===== src/rtl/fifo_1r1w.sv =====
// First-word-fall-through FIFO over a synchronous-read RAM. A bypass register
// covers the RAM's read latency when a word lands in an empty FIFO.

module ram_1r1w_sync #(
  parameter  int DataWidth  = 8,
  parameter  int NumEntries = 16,
  localparam int AddrWidth  = $clog2(NumEntries)
) (
  input  logic                 clk_i,
  input  logic                 wr_en_i,
  input  logic [AddrWidth-1:0] wr_addr_i,
  input  logic [DataWidth-1:0] wr_data_i,
  input  logic [AddrWidth-1:0] rd_addr_i,
  output logic [DataWidth-1:0] rd_data_o
);

  logic [DataWidth-1:0] mem [NumEntries];

  // Read returns the pre-write contents on an address collision.
  always_ff @(posedge clk_i) begin
    if (wr_en_i) begin
      mem[wr_addr_i] <= wr_data_i;
    end
    rd_data_o <= mem[rd_addr_i];
  end

endmodule

module fifo_1r1w #(
  parameter int DataWidth  = 8,
  parameter int NumEntries = 16
) (
  input  logic                 clk_i,
  input  logic                 reset_i,
  input  logic [DataWidth-1:0] data_i,
  input  logic                 valid_i,
  output logic                 ready_o,
  output logic                 valid_o,
  output logic [DataWidth-1:0] data_o,
  input  logic                 ready_i
);

  localparam int PtrWidth = $clog2(NumEntries);
  localparam logic [PtrWidth:0] FullCount = NumEntries[PtrWidth:0];
  localparam logic [PtrWidth-1:0] PtrOne = {{(PtrWidth-1){1'b0}}, 1'b1};

  logic [PtrWidth:0]   count, count_next;
  logic [PtrWidth-1:0] wr_ptr, wr_ptr_next;
  logic [PtrWidth-1:0] rd_ptr, rd_ptr_next;
  logic                valid_next;
  logic                bypass_sel, bypass_sel_next;
  logic                bypass_load;
  logic [DataWidth-1:0] bypass_data;
  logic [DataWidth-1:0] ram_rd_data;
  logic                push, pop;

  assign ready_o = (count < FullCount) & ~reset_i;
  assign push    = valid_i & ready_o;
  assign pop     = valid_o & ready_i;

  // A word becomes the head straight away when nothing else will be in front
  // of it after this edge; the RAM cannot return it in time, so it is latched.
  assign bypass_load = push & ((count == '0) |
                               ((count == {{PtrWidth{1'b0}}, 1'b1}) & pop));

  always_comb begin
    count_next      = count;
    wr_ptr_next     = wr_ptr;
    rd_ptr_next     = rd_ptr;
    bypass_sel_next = bypass_sel;
    if (push) begin
      wr_ptr_next = wr_ptr + PtrOne;
    end
    if (pop) begin
      rd_ptr_next = rd_ptr + PtrOne;
    end
    if (push & ~pop) begin
      count_next = count + 1'b1;
    end else if (pop & ~push) begin
      count_next = count - 1'b1;
    end
    if (bypass_load) begin
      bypass_sel_next = 1'b1;
    end else if (pop) begin
      bypass_sel_next = 1'b0;
    end
    valid_next = (count_next != '0);
  end

  always_ff @(posedge clk_i) begin
    if (reset_i) begin
      count      <= '0;
      wr_ptr     <= '0;
      rd_ptr     <= '0;
      bypass_sel <= 1'b0;
      valid_o    <= 1'b0;
    end else begin
      count      <= count_next;
      wr_ptr     <= wr_ptr_next;
      rd_ptr     <= rd_ptr_next;
      bypass_sel <= bypass_sel_next;
      valid_o    <= valid_next;
    end
  end

  always_ff @(posedge clk_i) begin
    if (bypass_load) begin
      bypass_data <= data_i;
    end
  end

  // Look-ahead read: address the word that will be the head after this edge.
  ram_1r1w_sync #(
    .DataWidth (DataWidth),
    .NumEntries(NumEntries)
  ) u_ram (
    .clk_i    (clk_i),
    .wr_en_i  (push),
    .wr_addr_i(wr_ptr),
    .wr_data_i(data_i),
    .rd_addr_i(rd_ptr_next),
    .rd_data_o(ram_rd_data)
  );

  assign data_o = bypass_sel ? bypass_data : ram_rd_data;

endmodule

===== config.mk =====
export PLATFORM = asap7
export DESIGN_NAME = fifo_1r1w
export DESIGN_NICKNAME = d
export VERILOG_FILES = /design/src/rtl/fifo_1r1w.sv
export SDC_FILE = /design/constraint.sdc
export NUM_CORES = 1
export LEC_CHECK = 0
export ABC_AREA = 1
export BUFFER_PORTS_ARGS = -buffer_cell BUFx4_ASAP7_75t_R
export CAP_MARGIN = 20
export CORE_UTILIZATION = 35
export CORNER = TC
export DETAILED_ROUTE_END_ITERATION = 16
export SYNTH_ARGS = -nofsm -noshare
export SYNTH_HDL_FRONTEND = slang
export SYNTH_SLANG_ARGS = --single-unit
export TNS_END_PERCENT = 10

===== constraint.sdc =====
# times in ps, capacitances in fF
create_clock -name clk_i -period 578 [get_ports clk_i]
set_clock_uncertainty 10 [all_clocks]
set_input_delay 57.8 -clock clk_i [delete_from_list [all_inputs] [get_ports clk_i]]
set_output_delay 57.8 -clock clk_i [all_outputs]
set_load 10 [all_outputs]

==> results of run 1 <==
-- registers in the layout, summed over array words and instances (netlist names) --
signal	cells
u_ram.mem	128
bypass_data	8
u_ram.rd_data_o	8
count	5
rd_ptr	4
wr_ptr	4
bypass_sel	1
valid_o	1
-- placed cells by master (no fill, tap or decap), types with 3 or more instances in the layout --
cell / netlist / layout
OAI21x1: 85 / 85
BUFx6f: 9 / 4
CKINVDCx5p33: 0 / 3
AOI21x1: 161 / 161
AO21x1: 99 / 99
OA21x2: 50 / 50
XOR2x2: 5 / 5
AND3x1: 16 / 16
DFFHQNx1: 159 / 159
NOR3x1: 4 / 4
BUFx4: 0 / 22
OR4x1: 4 / 4
BUFx10: 0 / 18
INVx1: 23 / 23
INVx6: 1 / 3
INVx2: 4 / 4
NOR2x1: 121 / 121
NOR2x2: 4 / 4
NAND2x1: 78 / 78
INVx5: 0 / 4
-- worst paths after layout --
| kind | slack [ps] | from | depth (start not counted) | to |
|---|---|---|---|---|
| hold / removal | 9 | data_i[2] | 2 | u_ram.mem[1][2] |
| hold reg to reg | 56 | bypass_data[0] | 2 | bypass_data[0] |
| setup reg to reg | 209 | valid_o | 8 | u_ram.rd_data_o[5] |
| setup / recovery | 209 | valid_o | 8 | u_ram.rd_data_o[5] |
-- report_power, final --
group | leakage [uW] | internal [uW] | switching (uW)
Sequential | 0.0346 | 411 | 44.4
Combinational | 0.0676 | 191 | 294
Clock | 0.00783 | 160 | 148
-- final cells by class --
| type | instances | area share [%] |
|---|---|---|
| inverters | 29 | 1.14 |
| multi-input cells | 636 | 51.5 |
| clock buffers | 19 | 3.18 |
| repair buffers | 29 | 2.51 |
| clock inverters | 13 | 1.78 |
| flip-flops and latches | 159 | 36.7 |
| well taps | 136 | 3.14 |
-- through the flow --
stage / worst slack [ps] / util (%) / power [uW] / cells
3_3_place_gp: 186 / 35.2 / 956 / 987
6_report: 209 / 37.1 / 1250 / 1021
2_1_floorplan: 254 / - / 890 / 905
5_1_grt: 195 / 37.1 / 1290 / 1021
4_1_cts: 205 / 37.1 / 1260 / 1021
3_5_place_dp: 183 / 35.2 / 955 / 987
-- metal layers --
| metal | vias up | track usage (%) |
|---|---|---|
| M1 | 2975 | - |
| M2 | 4221 | 16.3 |
| M3 | 255 | 14.3 |
| M4 | 31 | 1.37 |
| M5 | 0 | 1.54 |
| M6 | 0 | 0 |
| M7 | - | 0 |
-- cell families after synthesis --
| logic type | synth area share, % |
|---|---|
| AO/OA/AOI/OAI | 35.3 |
| XOR/XNOR | 0.799 |
| buffers and inverters | 7.49 |
| flip-flops | 38.5 |
| AND/OR/NAND/NOR | 18.0 |
-- timing repair --
item,CTS,global route
resized for setup,0,0
endpoints found under the hold margin,8,0
hold buffers,2,0
==> run metrics, run 1 <==
Max Slew Vio Count=0; n_diodes=0; Primary FF master, synth=DFFHQNx1; DR DRC count=0; Filler cells=1630; maximum number of pins on one net before global-route repair=66; worst setup path class=reg -> reg; die width=20.5 um; Worst setup SP type=register; vias in the first global route=6794; Avg Cell Area, Syn=between 0.1 and 0.15 um^2; synth unique cells=28; Die Y=approximately 21 um; CP max-delay cell=XOR2x2; final hold viol count=0; Vias=7482; Total Neg Setup Slack=0 ps; M4 wire len=119 um; VDD IR-drop max=2840 uV; hold slack=9.43 ps; Multi-input gate area=roughly 65 um^2; Max Clk Rate=2.71 GHz; drt via density=7.33; Iter 0 DRT Violations=100; Post-CTS Setup Repair Bufs=0; Critical Path RT=roughly 640 ps; clock sink count=159; placed cell areas=120 um^2; YS warnings=1; number of cells produced by synthesis=905; antenna viol nets, final=0; fraction of registers with async set/reset=0%; first-pass GRT wire length=about 3700 um; per-cell routed wire length=about 2.3 um; Worst Tran Pin Value=157 ps; Routability Congestion=0.528; CP Capture Type=register; Initial DRT Pass Iterations=2; Synth area leaders=DFFHQNx1 (38%), AOI21x1 (16%), NOR2x1 (8.8%); Arr. time, crit path=428 ps; die area=approximately 420 um^2; sequential fraction of the synthesis area=38.5%; worst-path maximum fanout=18; area leader, netlist=DFFHQNx1; clk buf depth=2; Area Overhead vs Synth=4.82%; Worst-Skew Late Latency=86 ps; Final setup viols=0; slowest stage delay, CP=82 ps; clk slew on worst S/H paths=20 ps; Global Route Usage Sum=6.91%; number of core rows=about 70; crit path cell chain=NOR2x2, NAND2x2, NOR2x2, XOR2x2, INVx4, AOI21x1, OAI21x1, NAND2x1; Core Box Area=340 um^2; CP delay by family, top=simple AND/OR/NAND/NOR gates; maxcap violations=0; outcome=finished clean; top layer in use=M5; area of the mapped netlist=120 um^2; Reg area=around 46 um^2; top-area cell type share of the netlist area=between 30% and 40%; WL M3=roughly 1200 um; min-delay worst type=in -> reg; layout cell share with drive strength beyond 1=15.0%; DRT M2 WL=1010 um; PD cells=9890 nW/um^2; number of port buffers=21; top-count cell post-synth=AOI21x1; Root Driver=BUFx4; Initial Util=a little over a third; Post-synth top cells=AOI21x1 (161), DFFHQNx1 (159), NOR2x1 (121); Final min period=369 ps; most used cell along the critical path=NOR2x2; GRT Residual Overflow=0; htree depth=4; Leak=0.110 uW; critical path buffer and inverter count=1; RSZ-0062 raised after global routing=no; Post-Route WL=around 2400 um; #FFs+latches synth=159; Nets=884; post-DP HPWL=1500 um; CTS buffer count=17; TritonCTS clock tree=done; final worst path period share=63.9%; relative slew slack=50.9%; post-layout instance area=126 um^2; Boundary Pins=22; Net Count, Synth=917
Power figures use the tool's default switching activity.
==> run 2, diff against run 1 <==
- clock period: 578 -> 365 ps (I/O delays scaled with it)
==> run metrics, run 2 (same netlist as run 1, synthesis figures left out) <==
outcome=finished clean; Core Box Area=340 um^2 (unchanged); CP delay by family, top=simple AND/OR/NAND/NOR gates; commonest non-fill, non-tap cell in the layout=AOI21x1; die width=20.5 um (unchanged); PD cells=15600 nW/um^2 (+57%); worst-path maximum fanout=65 (+47); CTS buffer count=17 (unchanged); CP max-delay cell=DFFHQNx1; Max Clk Rate=2.81 GHz (+4.0%); Largest regs=u_ram.mem x128, bypass_data x8, u_ram.rd_data_o x8; Global Route Usage Sum=6.95% (+0.039 points); Final setup viols=0 (unchanged); critical path buffer and inverter count=2 (+1); R2R Setup Slk=10 ps (-199 ps); Iter 0 DRT Violations=127 (+27%); crit path cell chain=INVx2, NAND2x1, NAND2x1, BUFx24, NAND2x2, NOR2x1, OAI21x1, AOI21x1, OAI21x1, NAND2x1; CP Capture Type=register; RSZ-0062 raised after global routing=no; per-cell routed wire length=2.26 um (-1.9%); Initial DRT Pass Iterations=3 (+1); slowest stage delay, CP=65 ps (-17 ps); GRT Residual Overflow=0 (unchanged); clk buf depth=2 (unchanged); final worst path period share=97.3% (+33 points); VDD IR-drop max=5820 uV (+100%); Final min period=355 ps (-14.1 ps); largest reg by FF count=u_ram.mem; clk slew on worst S/H paths=19 ps (about the same); final core utilization=37.8% (+0.68 points); maxcap violations=0 (unchanged); DR DRC count=0 (unchanged); Vias=7502 (+0.27%); Routability Congestion=0.546 (+3.4%); most used cell along the critical path=NAND2x1; Arr. time, crit path=422 ps (-6 ps); layout cell share with drive strength beyond 1=17.5% (+2.4 points); Nets=911 (+3.1%); Critical Path RT=432 ps (-205 ps); final hold viol count=0 (unchanged); htree depth=4 (unchanged); most frequent cells in the layout=AOI21x1 (161), DFFHQNx1 (159), NOR2x1 (121); first-pass GRT wire length=3720 um (+1.3%); post-CTS sizing=0 (unchanged); antenna viol nets, final=0 (unchanged); worst setup path class=reg -> reg; Die Y=20.5 um (unchanged); drt via density=7.17 (-2.2%); n_diodes=0 (unchanged); TritonCTS clock tree=done; Total Neg Setup Slack=0 ps (unchanged); min-delay worst type=in -> reg; Post-Route WL=2370 um (+0.59%); Leak=0.116 uW (+5.2%); Worst Tran Pin Value=150 ps (-7.25 ps); Root Driver=BUFx4; Max Slew Vio Count=0 (unchanged); max reg flops=128 (unchanged); maximum number of pins on one net before global-route repair=66 (unchanged); Worst setup SP type=register; Area Overhead vs Synth=6.73%; number of port buffers=21 (unchanged); vias in the first global route=6880 (+1.3%); number of core rows=68 (unchanged); Boundary Pins=22 (unchanged); Worst-Skew Late Latency=86 ps (about the same); die area=422 um^2 (unchanged); Initial Util=35.4% (unchanged); final total power=2000 uW (+60%); relative slew slack=53.1% (+2.3 points); post-DP HPWL=1490 um (-1.3%); clock sink count=159 (unchanged)
-- run 2: final timing paths --
path                   endpoint  depth (start not counted)            from
min             u_ram.mem[1][5]                          3       data_i[5]
min reg2reg      bypass_data[4]                          2  bypass_data[4]
max          u_ram.rd_data_o[7]                         10         valid_o
max reg2reg  u_ram.rd_data_o[7]                         10         valid_o
-- run 2: worst register-to-register path: cells and delay by family (launching register included) --
family / cells / stage delay [ps]
flops: 1 / 65
compound gates: 3 / 46
buf+inv: 2 / 55
simple gates: 5 / 173
-- run 2: routing by layer --
metal  share of wire, %  GRT usage (%)  routed length [um]
M4                  5.0           1.40                 119
M7                    0              0                   0
M3                   51           14.2                1200
M2                   43           16.5                1010
M6                    0              0                   0
M5                  1.7           1.64                  40
-- run 2: repair_timing --
item,CTS,global route
setup buffers,0,0
endpoints found under the hold margin,151,0
hold buffers,13,0
-- run 2: power breakdown --
group,total [uW],switching [uW],internal (uW)
clock network,495,211,284
logic,784,472,312
registers,720,68.2,651
total,2000,751,1250
-- run 2: cell type report --
type,instances,area [um^2]
Clock buffer,23,4.80
Fill cell,1632,212
Multi-Input combinational cell,636,65.0
Sequential cell,159,46.4
Clock inverter,8,0.977
Tap cell,136,3.97
Inverter,29,1.44
Timing Repair Buffer,56,5.95
-- run 2: through the flow --
step                      setup slack (ps)  instances  area, um^2  hold slack [ps]
final                                 9.75       1047         129             5.87
after global routing                  7.68       1047         129             3.31
after CTS                             23.8       1047         129             4.95
after detailed placement              35.5       1003         122             55.3
after global placement                39.2       1003         122             55.6
after floorplan                       41.3        905         120             34.7
==> run 3, diff against run 2 <==
- BUFFER_PORTS_ARGS: -buffer_cell BUFx4_ASAP7_75t_R -> default
- DONT_BUFFER_PORTS: default -> 1
==> run metrics, run 3 (same netlist as run 1, synthesis figures left out) <==
Nets=920 (+0.99%); R2R Setup Slk=40 ps (+31 ps); sequential share of power=35.6% (-0.4 points); Worst-Skew Late Latency=87 ps (about the same); per-cell routed wire length=2.35 um (+3.7%); RSZ-0062 raised after global routing=no; n_diodes=0 (unchanged); Largest regs=u_ram.mem x128, bypass_data x8, u_ram.rd_data_o x8; Root Driver=BUFx4; die width=20.5 um (unchanged); htree depth=4 (unchanged); Iter 0 DRT Violations=159 (+25%); Core Box Area=340 um^2 (unchanged); Critical Path RT=319 ps (-114 ps); Vias=7644 (+1.9%); final worst path period share=90.2% (-7.1 points); VDD IR-drop max=5450 uV (-6.4%); Global Route Usage Sum=7.23% (+0.28 points); Filler cells=1578 (-3.3%); Worst setup SP type=register; Total Neg Setup Slack=0 ps (unchanged); max reg flops=128 (unchanged); DRT M2 WL=1110 um (+10%); R2R cell count=9 (-1); drt via density=7.23 (+0.93%); TritonCTS clock tree=done; die area=422 um^2 (unchanged); Die Y=20.5 um (unchanged); CP Launch Point=bypass_sel; commonest non-fill, non-tap cell in the layout=AOI21x1; Net Switching=758 uW (+0.93%); post-layout instance area=129 um^2 (+0.47%); final hold viol count=0 (unchanged); CP Capture Type=primary output; maximum number of pins on one net before global-route repair=66 (unchanged); Routability Congestion=0.539 (-1.3%); clock group share of total power=26.3% (+1.5 points); Final setup viols=0 (unchanged); PD cells=15800 nW/um^2 (+1.5%); Final min period=329 ps (-25.9 ps); antenna viol nets, final=0 (unchanged); Initial DRT Pass Iterations=4 (+1); outcome=finished clean; number of port buffers=0 (-100%); min-delay worst type=in -> reg; RR Startpoint=valid_o; first-pass GRT wire length=3830 um (+2.7%); worst-path maximum fanout=17 (-74%); largest reg by FF count=u_ram.mem; Boundary Pins=22 (unchanged); relative slew slack=47.0% (-6.2 points); Area Overhead vs Synth=7.23%; final core utilization=38.0% (+0.18 points); worst hold stages=4 (+1); Max Clk Rate=3.04 GHz (+7.9%); Arr. time, crit path=283 ps (-140 ps); DR DRC count=0 (unchanged); Initial Util=35.4% (unchanged); WL M3=1230 um (+2.5%); post-DP HPWL=1560 um (+5.2%); Int Pwr=1280 uW (+2.6%); vias in the first global route=6807 (-1.1%); Leak=0.117 uW (+1.4%); worst setup path class=reg -> out; clk slew on worst S/H paths=17 ps (-3 ps); reg-to-reg endpoint=u_ram.rd_data_o[3]; placed cell areas=121 um^2 (-1.1%); Worst Tran Pin Value=170 ps (+19.8 ps); GRT Residual Overflow=0 (unchanged); Gate power share=38.2% (-1.0 points); worst hold endpoint=count[1]; most frequent cells in the layout=AOI21x1 (161), DFFHQNx1 (159), NOR2x1 (121); Post-Route WL=2480 um (+4.7%); hold path start=reset_i; number of core rows=68 (unchanged); clock sink count=159 (unchanged); layout cell share with drive strength beyond 1=18.3% (+0.90 points); Max Slew Vio Count=0 (unchanged); clk buf depth=2 (unchanged); M4 wire len=106 um (-11%); switch share=37.2% (-0.38 points); CTS buffer count=17 (unchanged); maxcap violations=0 (unchanged)
## run 3: cell types whose count changed in the layout (fill, tap and decap cells not counted), sizes merged
cell     change
BUF         +11
CKINVDC      -1
## run 3: power groups by stage
stage	Sequential (uW)	Combinational [uW]	Clock (uW)
6_report	725	778	535
5_1_grt	730	815	556
4_1_cts	726	779	541
3_5_place_dp	743	753	0
3_3_place_gp	744	751	0
2_1_floorplan	725	685	0
## run 3: repair_timing
action	4_1_cts	5_1_grt
hold buffers	34	0
resized for setup	0	0
setup buffers	0	0
hold endpoints to repair	151	0
## run 3: layout make-up
type	instances	area, um^2	share of cell area, %
Sequential cell	159	46.4	35.9
Clock buffer	25	5.45	4.22
Clock inverter	7	0.685	0.531
Multi-Input combinational cell	636	65.0	50.4
Timing Repair Buffer	65	6.18	4.79
Inverter	29	1.44	1.12
Tap cell	136	3.97	3.07
## run 3: worst max-delay path by stage
stage / end
floorplan: u_ram.rd_data_o[1]
global placement: u_ram.rd_data_o[7]
detailed placement: u_ram.rd_data_o[4]
CTS: data_o[7]
global route: data_o[7]
finish: data_o[7]
## run 3: metrics by stage
| stage | power [uW] | std cells | worst slack (ps) | hold slack [ps] |
|---|---|---|---|---|
| floorplan | 1410 | 905 | 41.3 | 34.7 |
| global placement | 1490 | 991 | 47.5 | 24.3 |
| detailed placement | 1500 | 991 | 45.4 | 24.2 |
| CTS | 2050 | 1057 | 28.7 | 0.149 |
| global route | 2100 | 1057 | 19.3 | 2.16 |
| finish | 2040 | 1057 | 35.6 | 4.11 |
## run 3: worst max-delay path: stages, from the launching register on
cell	delay, ps
DFFHQNx1	111
NOR2x1	24
AO21x1	58
## run 3: per-layer routing
layer  track usage [%]  part of all wire, %  vias to the layer above
M2                17.9                   45                     4346
M4                1.44                  4.3                       30
M7                   0                    0                        -
M3                14.3                   50                      221
M5                1.40                  1.3                        0
M1                   -                    -                     3047
M6                   0                    0                        0
